<file path="src/rtl/pipe_stage_skid.sv">
// Handshaked pipeline stage register with a 2-entry skid buffer and flush.
// Optional PIPE_STAGE_PERF_EN adds saturating stall/bubble counters.
//
// state | meaning
// EMPTY | no entry held, out_valid=0
// BUSY  | main entry valid, skid empty
// FULL  | main and skid valid, in_ready=0
module pipe_stage_skid #(
    parameter int CTRL_W = 8,
    parameter int DATA_W = 256
) (
    input  logic              clk,
    input  logic              reset,
    input  logic              flush,
    input  logic              in_valid,
    output logic              in_ready,
    input  logic [CTRL_W-1:0] in_ctrl,
    input  logic [DATA_W-1:0] in_data,
    output logic              out_valid,
    input  logic              out_ready,
    output logic [CTRL_W-1:0] out_ctrl,
    output logic [DATA_W-1:0] out_data
`ifdef PIPE_STAGE_PERF_EN
    ,
    output logic [31:0]       stall_cnt,
    output logic [31:0]       bubble_cnt
`endif
);

    // Encoding chosen so bit 1 is main_v and bit 0 is skid_v.
    typedef enum logic [1:0] {
        EMPTY = 2'b00,
        BUSY  = 2'b10,
        FULL  = 2'b11
    } state_t;

    state_t            state;
    logic              main_v;
    logic              skid_v;
    logic [CTRL_W-1:0] main_ctrl;
    logic [DATA_W-1:0] main_data;
    logic [CTRL_W-1:0] skid_ctrl;
    logic [DATA_W-1:0] skid_data;
    logic              in_fire;
    logic              out_fire;

    assign main_v    = state[1];
    assign skid_v    = state[0];
    assign in_ready  = ~skid_v & ~reset;
    assign out_valid = main_v;
    assign out_ctrl  = main_v ? main_ctrl : '0;
    assign out_data  = main_data;
    assign in_fire   = in_valid & in_ready;
    assign out_fire  = out_valid & out_ready;

    always_ff @(posedge clk) begin
        if (reset) begin
            state     <= EMPTY;
            main_ctrl <= '0;
            main_data <= '0;
            skid_ctrl <= '0;
            skid_data <= '0;
        end else if (flush) begin
            // Data fields deliberately hold; only control is scrubbed.
            state     <= EMPTY;
            main_ctrl <= '0;
            skid_ctrl <= '0;
        end else begin
            case (state)
                EMPTY: begin
                    if (in_fire) begin
                        state     <= BUSY;
                        main_ctrl <= in_ctrl;
                        main_data <= in_data;
                    end
                end
                BUSY: begin
                    if (in_fire && out_fire) begin
                        main_ctrl <= in_ctrl;
                        main_data <= in_data;
                    end else if (in_fire) begin
                        state     <= FULL;
                        skid_ctrl <= in_ctrl;
                        skid_data <= in_data;
                    end else if (out_fire) begin
                        state <= EMPTY;
                    end
                end
                FULL: begin
                    if (out_fire) begin
                        state     <= BUSY;
                        main_ctrl <= skid_ctrl;
                        main_data <= skid_data;
                    end
                end
                default: state <= EMPTY;
            endcase
        end
    end

`ifdef PIPE_STAGE_PERF_EN
    always_ff @(posedge clk) begin
        if (reset) begin
            stall_cnt  <= '0;
            bubble_cnt <= '0;
        end else begin
            if (out_valid && !out_ready && stall_cnt != 32'hFFFF_FFFF)
                stall_cnt <= stall_cnt + 32'd1;
            if (!out_valid && !flush && bubble_cnt != 32'hFFFF_FFFF)
                bubble_cnt <= bubble_cnt + 32'd1;
        end
    end
`endif

endmodule

</file>
<file path="config.mk">
export PLATFORM = asap7
export DESIGN_NAME = pipe_stage_skid
export DESIGN_NICKNAME = d
export VERILOG_FILES = /design/src/rtl/pipe_stage_skid.sv
export SDC_FILE = /design/constraint.sdc
export NUM_CORES = 1
export LEC_CHECK = 0
export ABC_AREA = 1
export BUFFER_PORTS_ARGS = -buffer_cell BUFx4_ASAP7_75t_R
export CORE_ASPECT_RATIO = 0.9
export CORE_UTILIZATION = 30
export CORNER = TC
export DETAILED_ROUTE_END_ITERATION = 16
export GPL_TIMING_DRIVEN = 0
export PLACE_DENSITY = 0.54
export SLEW_MARGIN = 30
export SYNTH_ARGS = -nofsm -noshare
export SYNTH_HDL_FRONTEND = slang
export SYNTH_SLANG_ARGS = --single-unit
</file>
<file path="constraint.sdc">
# times in ps, capacitances in fF
create_clock -name clk -period 700 [get_ports clk]
set_input_delay 35 -clock clk [delete_from_list [all_inputs] [get_ports clk]]
set_output_delay 35 -clock clk [all_outputs]
set_load 2 [all_outputs]
</file>
### Word-level counts from Yosys, hierarchy flattened

Index checks and enable logic that the tools add are counted.
W data, S select, Z words.

| storage, ports and cells | value |
|---|---|
| bits in registers | 530 |
| output and inout port bits | 266 |
| logic and storage cells | 43 |

| cells by class | value |
|---|---|
| multiplexer cells | 15 |
| reductions and logical operators | 9 |
| equality and inequality tests | 7 |
| bitwise operators | 7 |

Operators by type and width:

| cell | count |
|---|---|
| $mux W256 | 3 |
| $pmux W256 S3 | 1 |
| $mux W8 | 4 |
| $pmux W8 S3 | 1 |
| $reduce_and A4 Y1 | 3 |
| $mux W2 | 5 |
| $ne A2 B2 Y1 const B | 4 |
| $pmux W2 S3 | 1 |
| $reduce_and A5 Y1 | 1 |
| $eq A2 B2 Y1 const B | 2 |
| $not A1 Y1 | 4 |
| $and A1 B1 Y1 | 3 |
| $ne A3 B3 Y1 const B | 1 |
| $reduce_and A3 Y1 | 1 |
| $reduce_bool A3 Y1 | 1 |
| $logic_not A2 Y1 | 1 |
| $reduce_or A2 Y1 | 1 |
| $logic_and A1 B1 Y1 | 1 |

### Longest topological paths before layout

Gate-level depths: netlist of run 1.

| logic depth | value |
|---|---|
| depth after elaboration | 6 |
| gate-level depth with buffers | 9 |
| gate-level depth less buffers | 6 |

### Worst setup path after synthesis of run 1

No wires, ideal clock.

| timing path | value |
|---|---|
| path type | register -> register |
| start | register state[0] |
| end | register main_data[100] (netlist: out_data[100]) |
| period minus slack after synthesis | 250.2 ps |
| buffers on the path | 4 |
| setup slack | 449.8 ps |
| arrival | 228.7 ps |
| stages on the path, launching flop included | 10 |
| cell sequence | DFFHQNx1 -> BUFx4f -> INVx4 -> NOR3x2 -> OAI21x1 -> BUFx4f -> BUFx3 -> BUFx3 -> OAI21x1 -> AOI21x1 |

| between the ends | value |
|---|---|
| longest elaborated chain between the ends | 6 |

Ends and longest elaborated chain:

| element | line | source |
|---|---|---|
| start: declaration | 37 | `state_t state;` |
| start signal: assignment | 58 | `state <= EMPTY;` |
| start signal: assignment | 65 | `state <= EMPTY;` |
| start signal: assignment | 72 | `state <= BUSY;` |
| $not A1 Y1 | 49 | `assign in_ready = ~skid_v & ~reset;` |
| $and A1 B1 Y1 | 49 |  |
| $and A1 B1 Y1 | 53 | `assign in_fire = in_valid & in_ready;` |
| $logic_and A1 B1 Y1 | 78 | `if (in_fire && out_fire) begin` |
| $ne A2 B2 Y1 (no line) | n/a |  |
| $reduce_and A5 Y1 (no line) | n/a |  |
| end signal: assignment | 74 | `main_data <= in_data;` |
| end signal: assignment | 80 | `main_data <= in_data;` |
| end signal: assignment | 93 | `main_data <= skid_data;` |
| end: declaration | 41 | `logic [DATA_W-1:0] main_data;` |

Several ways; a longest one is shown, not always the timed one.
A chain may end at the register's enable or synchronous reset.

### Final worst setup path of run 1

| timing path | value |
|---|---|
| start | register state[1] |
| end | output out_ctrl[1] |

| between the ends | value |
|---|---|
| longest elaborated chain between the ends | 1 |

Ends and longest elaborated chain:

| element | line | source |
|---|---|---|
| $mux W8 | 51 | `assign out_ctrl = main_v ? main_ctrl : '0;` |
| end: declaration | 21 | `output logic [CTRL_W-1:0] out_ctrl,` |

Every way passes these cells.

==> results by group, run 1 <==
Placement
  • Placed insts: between 4000 and 5000
  • Gpl congestion: around 0.58
  • Post-place setup slack: around 370 ps
  • PortBufs: about 530
  • HPWL after DPL: between 10 and 15 mm

Pwr
  • Maximum VDD drop: 1.73 mV
  • Logic pwr share: 17.7%
  • Pwr Density: roughly 3600 mW/mm^2
  • Pleak: approximately 0.55 uW
  • Clock network power share: between 30 and 40%
  • Sequential Power Share: between 40% and 50%
  • Final Power: about 2100 uW
  • Switch Pwr: around 580 uW
  • Internal power: approximately 1500 uW
  • Switch share: between 20% and 30%

GRT
  • Number of global-route vias before repair: between 30000 and 40000
  • Grt total ovfl: 0
  • Pin count of the biggest net entering global routing: 23
  • First-pass GRT wire length: approximately 20 mm
  • Gr usage total: under 10%

Final layout
  • Area Growth Syn to Fin: 31.5%
  • FF/Latch Area: 155 um^2
  • Multi-input gate area: about 240 um^2
  • Non-Filler Instances: about 5000
  • Layout cell share with drive strength beyond 1: about 38%
  • Final nets: slightly below 5000
  • Ant diodes: 0
  • Finished Core Util: 39.9%
  • Number of fill cells: roughly 7400

Synth
  • Syn nets: around 3500
  • Mean Syn Cell Area: approximately 0.13 um^2
  • Leading post-synthesis cells by cell area: DFFHQNx1 (35%), OAI21x1 (21%), AOI21x1 (14%), NAND3x1 (9.4%), NAND2x1 (5.3%)
  • #FFs+latches synth: between 500 and 600
  • Synth Warn #: 1
  • Commonest cells in the synthesized netlist: OAI21x1 (780), DFFHQNx1 (530), AOI21x1 (526)
  • Netlist Area Pre-Place: about 440 um^2
  • Share of the synthesized area in the top cell type: a little over a third
  • Main synth FF type: DFFHQNx1
  • Yosys top cell by area: DFFHQNx1
  • Sequential share of the synthesized area: a little over a third
  • Most frequent cell after synthesis: OAI21x1
  • Post-synth ARST share: 0%
  • Netlist cell types: 22
  • Mapped Cells: 3270

Worst setup path
  • CP Max Fanout: 10
  • Worst Setup End Kind: primary output
  • WS Path Type: reg2out
  • CP arrival: 344 ps
  • Crit start category: flop
  • CP startpoint: state[1]
  • RR Startpoint: state[0]
  • Critical Path RT: 665 ps

CTS
  • Clock Path Buffers: 3
  • TritonCTS clock tree: done
  • Clk root buf: BUFx8
  • Clock latency at the later pin of the worst-skew pair: 100 ps
  • Hold-fix buffers, CTS: just over 800
  • Post-CTS Setup Bufs: 0
  • Post-CTS resize count: 0
  • Total CTS buffers: 34
  • Sinks on Clock Net: 530
  • CTS H-tree lvls: 2
  • Worst-path clk slew: ~22 ps

STA
  • Max Slew Vio Count: 0
  • Slew headroom: slightly below 70%
  • Worst Setup Slack, final: between 300 and 400 ps
  • Clock Skew: 12.1 ps
  • Setup-failing EPs final: 0
  • Period minus WS final: 379 ps
  • Max Freq: 2640 MHz
  • Least-Margin Pin Slew: approximately 100 ps
  • Unrepaired setup endpoints after global routing: false
  • Setup TNS: 0 ps
  • Fin. Hold Viols: 0
  • Final period util: 54.2%

Route
  • DR iter-0 viols: 491
  • First-pass detailed-route iteration total: 7
  • Via-per-instance ratio: between 7 and 8
  • Post-Route WL: between 10 and 15 mm
  • Via count: about 35000
  • Drt wl/cell: roughly 2.7 um
  • Drc violations: 0
  • Antenna viol nets, final: 0

Worst hold path
  • Hold Crit Class: in2reg
  • Hold path startpoint: in_data[96]

Floorplanning
  • Die area: 0.00162 mm^2
  • Die W: 42.3 um
  • # rows: between 100 and 150
  • I/O pin total: ~540
  • Die height: 38.2 um
  • Starting Density: just over 30%
  • Core ar.: between 0.001 and 0.0015 mm^2

Run
  • Max-cap violation count: 0

Status
  • Outcome: complete, no violations
[cells in the final DEF (no fill, tap or decap), drive strengths merged]
cell type | synthesis | routed
AND2 | 3 | 3
AND3 | 1 | 1
AO21 | 260 | 260
AOI21 | 526 | 526
BUF | 348 | 1737
CKINVDC | 0 | 2
DFFHQN | 530 | 530
INV | 266 | 276
NAND2 | 268 | 268
NAND3 | 257 | 257
NOR2 | 18 | 18
NOR3 | 1 | 1
OA21 | 6 | 6
OA211 | 1 | 1
OAI21 | 780 | 780
OR2 | 5 | 5
[area by class of cell]
| cell class | instances | area share (%) |
|---|---|---|
| well taps | 333 | 1.69 |
| clock buffers | 48 | 2.33 |
| repair buffers | 1341 | 19.7 |
| flip-flops and latches | 530 | 26.8 |
| inverters | 266 | 2.03 |
| plain buffers | 348 | 4.87 |
| clock inverters | 12 | 0.286 |
| multi-input cells | 2126 | 42.3 |
[power groups by stage]
stage               Combinational (uW)  Sequential (uW)  Clock [uW]
finish                             367              926         781
global route                       385              924         819
CTS                                371              927         792
detailed placement                 315              957           0
global placement                   314              957           0
floorplan                          198              957           0
[layer usage]
layer | routed length, um | up-vias | GRT usage [%]
M7 | 0 | - | 0
M6 | 14 | 4 | 0.0986
M5 | 768 | 12 | 3.45
M4 | 649 | 520 | 1.93
M3 | 6780 | 1313 | 20.7
M2 | 5210 | 19664 | 21.4
M1 | - | 13804 | -
[critical path: stages, from the launching register on]
cell	delay (ps)
DFFHQNx1	50
BUFx3	28
BUFx2	43
BUFx2	56
NOR2x1	29
BUFx4	34
[registers in the layout, summed over array words and instances, names as in the netlist]
name / count
out_data: 256
skid_data: 256
main_ctrl: 8
skid_ctrl: 8
state: 2
[cell families after synthesis]
logic type / share of synthesized area [%]
AOI/OAI and AO/OA: 40.2
and+or+nand+nor: 15.4
DFF: 35.3
buffers and inverters: 9.08
[metrics by stage]
step           instance area (um^2)  hold slack (ps)
2_1_floorplan                   438             44.3
4_1_cts                         576          0.00387
6_report                        576             9.07
5_1_grt                         576            0.724
3_3_place_gp                    502             56.2
3_5_place_dp                    502             56.6
[worst paths after layout]
| kind | slack [ps] | cells after the start | end |
|---|---|---|---|
| max | 321 | 5 | out_ctrl[1] |
| min | 9 | 6 | out_data[96] |
| max reg2reg | 383 | 9 | out_data[70] |
| min reg2reg | 56 | 1 | skid_ctrl[1] |
(Power assumes the default switching activity.)
==> run 2, diff against run 1 <==
==> constraint.sdc (replaced) <==
# times in ps, capacitances in fF
create_clock -name clk -period 380 [get_ports clk]
set_input_delay 19 -clock clk [delete_from_list [all_inputs] [get_ports clk]]
set_output_delay 19 -clock clk [all_outputs]
set_load 2 [all_outputs]
==> run 2 against run 1 <==
Power increased by 84%. Worst hold slack got worse by 4.8 ps. Global-route usage up 0.059 points. Die area unchanged. Final cell count increased by 4.5%. Design area rose by 2.8%.
==> results by group, run 2 (synthesized netlist as in run 1, its figures left out) <==
Status
  • Outcome: complete, no violations

Route
  • Via count: between 30000 and 40000
  • First-pass detailed-route iteration total: 4
  • Drc violations: 0
  • Antenna viol nets, final: 0
  • DR iter-0 viols: slightly below 500
  • Drt wl/cell: approximately 2.6 um
  • Via-per-instance ratio: approximately 6.9
  • Post-Route WL: between 10 and 15 mm

Placement
  • Post-place setup slack: roughly 62 ps
  • HPWL after DPL: 10.1 mm
  • Gpl congestion: about 0.58
  • PortBufs: approximately 530

CTS
  • Sinks on Clock Net: 530
  • Clock latency at the later pin of the worst-skew pair: about 99 ps
  • Total CTS buffers: 34
  • TritonCTS clock tree: done
  • Post-CTS Setup Bufs: 0
  • Clock Path Buffers: 3
  • Clk root buf: BUFx8
  • Post-CTS resize count: 0
  • Worst-path clk slew: 18 ps
  • CTS H-tree lvls: 2

Floorplanning
  • # rows: 133
  • Starting Density: roughly 30%
  • Die W: 42.3 um
  • Die area: approximately 0.0016 mm^2
  • Die height: 38.2 um
  • Core ar.: between 0.001 and 0.0015 mm^2
  • I/O pin total: 535

Final layout
  • FF/Latch Area: 155 um^2
  • Number of fill cells: ~7600
  • Layout cell share with drive strength beyond 1: about two fifths
  • Multi-input gate area: 243 um^2
  • Commonest non-fill, non-tap cell in the layout: BUFx2
  • Final nets: ~5100
  • Commonest cells after routing, fill and taps aside: BUFx2 (1283), OAI21x1 (780), BUFx4 (533)
  • Ant diodes: 0
  • Finished Core Util: between 40% and 50%
  • Area Growth Syn to Fin: 35.3%

GRT
  • Number of global-route vias before repair: roughly 33000
  • First-pass GRT wire length: roughly 20 mm
  • Pin count of the biggest net entering global routing: 23
  • Gr usage total: ~9.9%
  • Grt total ovfl: 0

Pwr
  • Switch Pwr: around 1100 uW
  • Internal power: roughly 2700 uW
  • Sequential Power Share: about 45%
  • Clock network power share: between 30% and 40%
  • Logic pwr share: ~18%
  • Final Power: about 3800 uW
  • Pwr Density: ~6400 mW/mm^2
  • Maximum VDD drop: 3.15 mV
  • Pleak: a little under 0.6 uW
  • Switch share: between 20 and 30%

Worst setup path
  • R2R depth: 11
  • R2R Setup Slk: between 40 and 50 ps
  • CP Cell Sequence: BUFx3 > BUFx2 > NOR2x1 > BUFx4
  • CP arrival: between 300 and 400 ps
  • CP startpoint: state[1]
  • Crit start category: flop
  • FF-to-FF End: skid_data[68]
  • Critical Path RT: between 300 and 400 ps
  • Worst Setup End Kind: primary output
  • WS Path Type: reg2out
  • CP Max Fanout: 19
  • Slowest cell delay on critical path: slightly below 70 ps
  • RR Startpoint: state[0]
  • CP max stage cell: BUFx2

Worst hold path
  • Worst hold path cell count: 6
  • Hold path startpoint: in_data[243]
  • WHS Endpoint: skid_data[243]
  • Hold Crit Class: in2reg

Run
  • Max-cap violation count: 0

STA
  • Fin. Hold Viols: 0
  • Worst Setup Slack, final: around 35 ps
  • Setup-failing EPs final: 0
  • Max Slew Vio Count: 0
  • Final period util: roughly nine tenths
  • Clock Skew: 11.0 ps
  • Least-Margin Pin Slew: approximately 130 ps
  • Max Freq: between 2000 and 3000 MHz
  • Period minus WS final: 345 ps
  • Setup TNS: 0 ps
  • Unrepaired setup endpoints after global routing: false
  • Slew headroom: about three fifths
## run 2: power by group through the flow
| stage | clock [uW] | sequential, uW | combinational (uW) |
|---|---|---|---|
| global route | 1510 | 1700 | 709 |
| floorplan | 0 | 1760 | 365 |
| CTS | 1460 | 1710 | 660 |
| global placement | 0 | 1760 | 578 |
| finish | 1440 | 1710 | 676 |
| detailed placement | 0 | 1760 | 579 |
## run 2: repair_timing
item / CTS / global route
endpoints found under the setup margin: 0 / 1
hold buffers: 841 / 193
endpoints found under the hold margin: 530 / 118
## run 2: worst max-delay path, delay by kind of cell (launching register included)
kind	cells	cell delay (ps)
and+or+nand+nor	1	38
buffers and inverters	3	134
DFF	1	50
## run 2: cell type report
type                       instances  area share [%]
multi-input combinational       2126            41.1
clock inverter                    12           0.278
clock buffer                      48            2.27
sequential                       530            26.1
tap                              333            1.64
inverter                         266            1.98
buffer                           347            4.73
timing repair buffer            1567            21.9
## run 2: metrics by stage
step / instance area (um^2) / hold WS (ps) / cells
2_1_floorplan: 438 / 28.3 / 3270
3_3_place_gp: 502 / 55.8 / 4136
3_5_place_dp: 502 / 55.8 / 4136
4_1_cts: 578 / -55.7 / 5037
5_1_grt: 592 / -0.0604 / 5229
6_report: 592 / 4.31 / 5229
## run 2: per-layer routing
metal	global-route usage [%]	vias up	wire, um
M3	20.9	1284	6910
M4	1.92	519	619
M7	0	-	0
M2	21.4	20199	5250
M1	-	14254	-
M6	0.0986	4	14
M5	3.52	12	786
## run 2: worst max path at each step
| stage | depth (start not counted) | to | slack [ps] |
|---|---|---|---|
| 2_1_floorplan | 9 | out_data[100] | 130 |
| 5_1_grt | 4 | out_ctrl[7] | 15 |
| 4_1_cts | 5 | out_ctrl[7] | 4 |
| 3_5_place_dp | 9 | out_data[70] | 62 |
| 6_report | 4 | out_ctrl[1] | 35 |
| 3_3_place_gp | 9 | out_data[70] | 67 |
==> run 3, diff against run 2 <==
--- a/config.mk
+++ b/config.mk
@@ -7,12 +7,14 @@
 export LEC_CHECK = 0
 export ABC_AREA = 1
 export BUFFER_PORTS_ARGS = -buffer_cell BUFx4_ASAP7_75t_R
+export CELL_PAD_IN_SITES_DETAIL_PLACEMENT = 1
+export CELL_PAD_IN_SITES_GLOBAL_PLACEMENT = 1
 export CORE_ASPECT_RATIO = 0.9
 export CORE_UTILIZATION = 30
 export CORNER = TC
 export DETAILED_ROUTE_END_ITERATION = 16
 export GPL_TIMING_DRIVEN = 0
-export PLACE_DENSITY = 0.54
+export PLACE_DENSITY = 0.64
 export SLEW_MARGIN = 30
 export SYNTH_ARGS = -nofsm -noshare
 export SYNTH_HDL_FRONTEND = slang
==> run 3 against run 2 <==
Non-clock buffer count decreased by 20. Sequential share of layout area grew 0.058 points. Clock skew down 1.3 ps. Setup slack gained 2.4 ps. Combinational power about the same. Power rose by 0.41%. Sequential power is essentially flat. Via count is 1.0% lower.
==> results by group, run 3 (synthesized netlist as in run 1, its figures left out) <==
Status
  • Outcome: complete, no violations

CTS
  • Clk root buf: BUFx8
  • TritonCTS clock tree: done
  • Clock latency at the later pin of the worst-skew pair: 97 ps
  • Post-CTS resize count: 0
  • Post-CTS Setup Bufs: 0
  • Total CTS buffers: 35
  • CTS H-tree lvls: 2
  • Worst-path clk slew: 17 ps
  • Sinks on Clock Net: between 500 and 600
  • Clock Path Buffers: 3

GRT
  • First-pass GRT wire length: between 20 and 25 mm
  • Number of global-route vias before repair: ~35000
  • Gr usage total: 10.2%
  • Pin count of the biggest net entering global routing: 23
  • Grt total ovfl: 0

Route
  • Drt wl/cell: 2.68 um
  • First-pass detailed-route iteration total: 5
  • Via count: between 30000 and 40000
  • Antenna viol nets, final: 0
  • Post-Route WL: about 14 mm
  • Drc violations: 0
  • DR iter-0 viols: roughly 570
  • Via-per-instance ratio: ~6.9

Worst setup path
  • Slowest cell delay on critical path: approximately 65 ps
  • Crit start category: flop
  • CP max stage cell: BUFx2
  • Worst Setup End Kind: primary output
  • Critical Path RT: around 360 ps
  • WS Path Type: reg2out
  • CP top delay family: buffers and inverters
  • CP Max Fanout: 19
  • Critical path buffers and inverters: 3
  • CP arrival: 323 ps
  • CP Cell Sequence: BUFx3 > BUFx2 > NOR2x1 > BUFx4

Floorplanning
  • Die area: 0.00162 mm^2
  • Starting Density: roughly 30%
  • Die height: approximately 38 um
  • Core ar.: between 0.001 and 0.0015 mm^2
  • I/O pin total: 535
  • Die W: between 40 and 50 um
  • # rows: between 100 and 150

STA
  • Least-Margin Pin Slew: around 130 ps
  • Final period util: about nine tenths
  • Setup-failing EPs final: 0
  • Unrepaired setup endpoints after global routing: false
  • Slew headroom: between 60 and 70%
  • Max Slew Vio Count: 0
  • Max Freq: 2920 MHz
  • Clock Skew: approximately 9.7 ps
  • Setup TNS: 0 ps
  • Fin. Hold Viols: 0
  • Period minus WS final: around 340 ps

Worst hold path
  • Hold Crit Class: in2reg

Placement
  • Placed insts: slightly above 4000
  • PortBufs: 533
  • HPWL after DPL: approximately 10 mm
  • Gpl congestion: about 0.57

Pwr
  • Clock network power share: between 30% and 40%
  • Logic pwr share: roughly 18%
  • Switch Pwr: between 1000 and 1500 uW
  • Switch share: approximately 28%
  • Internal power: roughly 2800 uW
  • Pleak: about 0.57 uW
  • Pwr Density: 6490 mW/mm^2
  • Maximum VDD drop: about 3.4 mV
  • Sequential Power Share: 44.5%

Final layout
  • Area Growth Syn to Fin: 35.0%
  • Final nets: 5122
  • Commonest cells after routing, fill and taps aside: BUFx2 (1265), OAI21x1 (780), BUFx4 (533)
  • Layout cell share with drive strength beyond 1: approximately two fifths
  • Non-Filler Instances: ~5200
  • Finished Core Util: around two fifths
  • Commonest non-fill, non-tap cell in the layout: BUFx2
  • Ant diodes: 0

Run
  • Max-cap violation count: 0
## run 3: what timing repair did
action,4_1_cts,5_1_grt
endpoints found under the setup margin,0,1
endpoints found under the hold margin,530,111
hold buffers,841,173
## run 3: power groups by stage
stage / clock (uW) / sequential, uW / combinational, uW
5_1_grt: 1520 / 1700 / 710
3_5_place_dp: 0 / 1760 / 580
6_report: 1450 / 1710 / 676
3_3_place_gp: 0 / 1760 / 578
4_1_cts: 1470 / 1710 / 660
2_1_floorplan: 0 / 1760 / 365
## run 3: area by class of cell
cell class                 count  area (um^2)
fill                        9109          854
multi-input combinational   2126          243
sequential                   530          155
timing repair buffer        1547          128
buffer                       347         28.0
clock buffer                  54         14.2
inverter                     266         11.7
tap                          333         9.71
clock inverter                 8         1.01
## run 3: worst paths after layout
kind / startpoint / endpoint / slack [ps] / depth (start not counted)
worst max-delay path: state[1] / out_ctrl[7] / 38 / 4
worst max register to register: state[0] / skid_data[104] / 49 / 11
worst min register to register: skid_ctrl[7] / skid_ctrl[7] / 56 / 1
worst min-delay path: flush / main_ctrl[3] / 7 / 4
## run 3: layer usage
layer	GRT usage (%)	wire length (um)
M2	21.8	5390
M3	21.1	7120
M4	2.05	606
M5	4.39	823
M6	0.0341	5
M7	0	0
## run 3: per-stage QoR
stage	power [uW]	hold WS [ps]	worst slack (ps)	cell area (um^2)
global route	3940	-0.383	14.8	591
global placement	2340	55.8	63.0	502
CTS	3840	-54.0	5.98	578
detailed placement	2340	56.1	62.8	502
floorplan	2130	28.3	130	438
finish	3830	6.89	37.7	591
## run 3: worst reg2reg max path, stage delays in order (launching register included)
cell	delay, ps
DFFHQNx1	52
BUFx4f	28
INVx4	18
NOR3x2	18
NAND2x2	28
NOR2x2	29
BUFx6f	37
BUFx4f	43
NAND2x1	18
BUFx2	20
AOI21x1	9
BUFx2	22
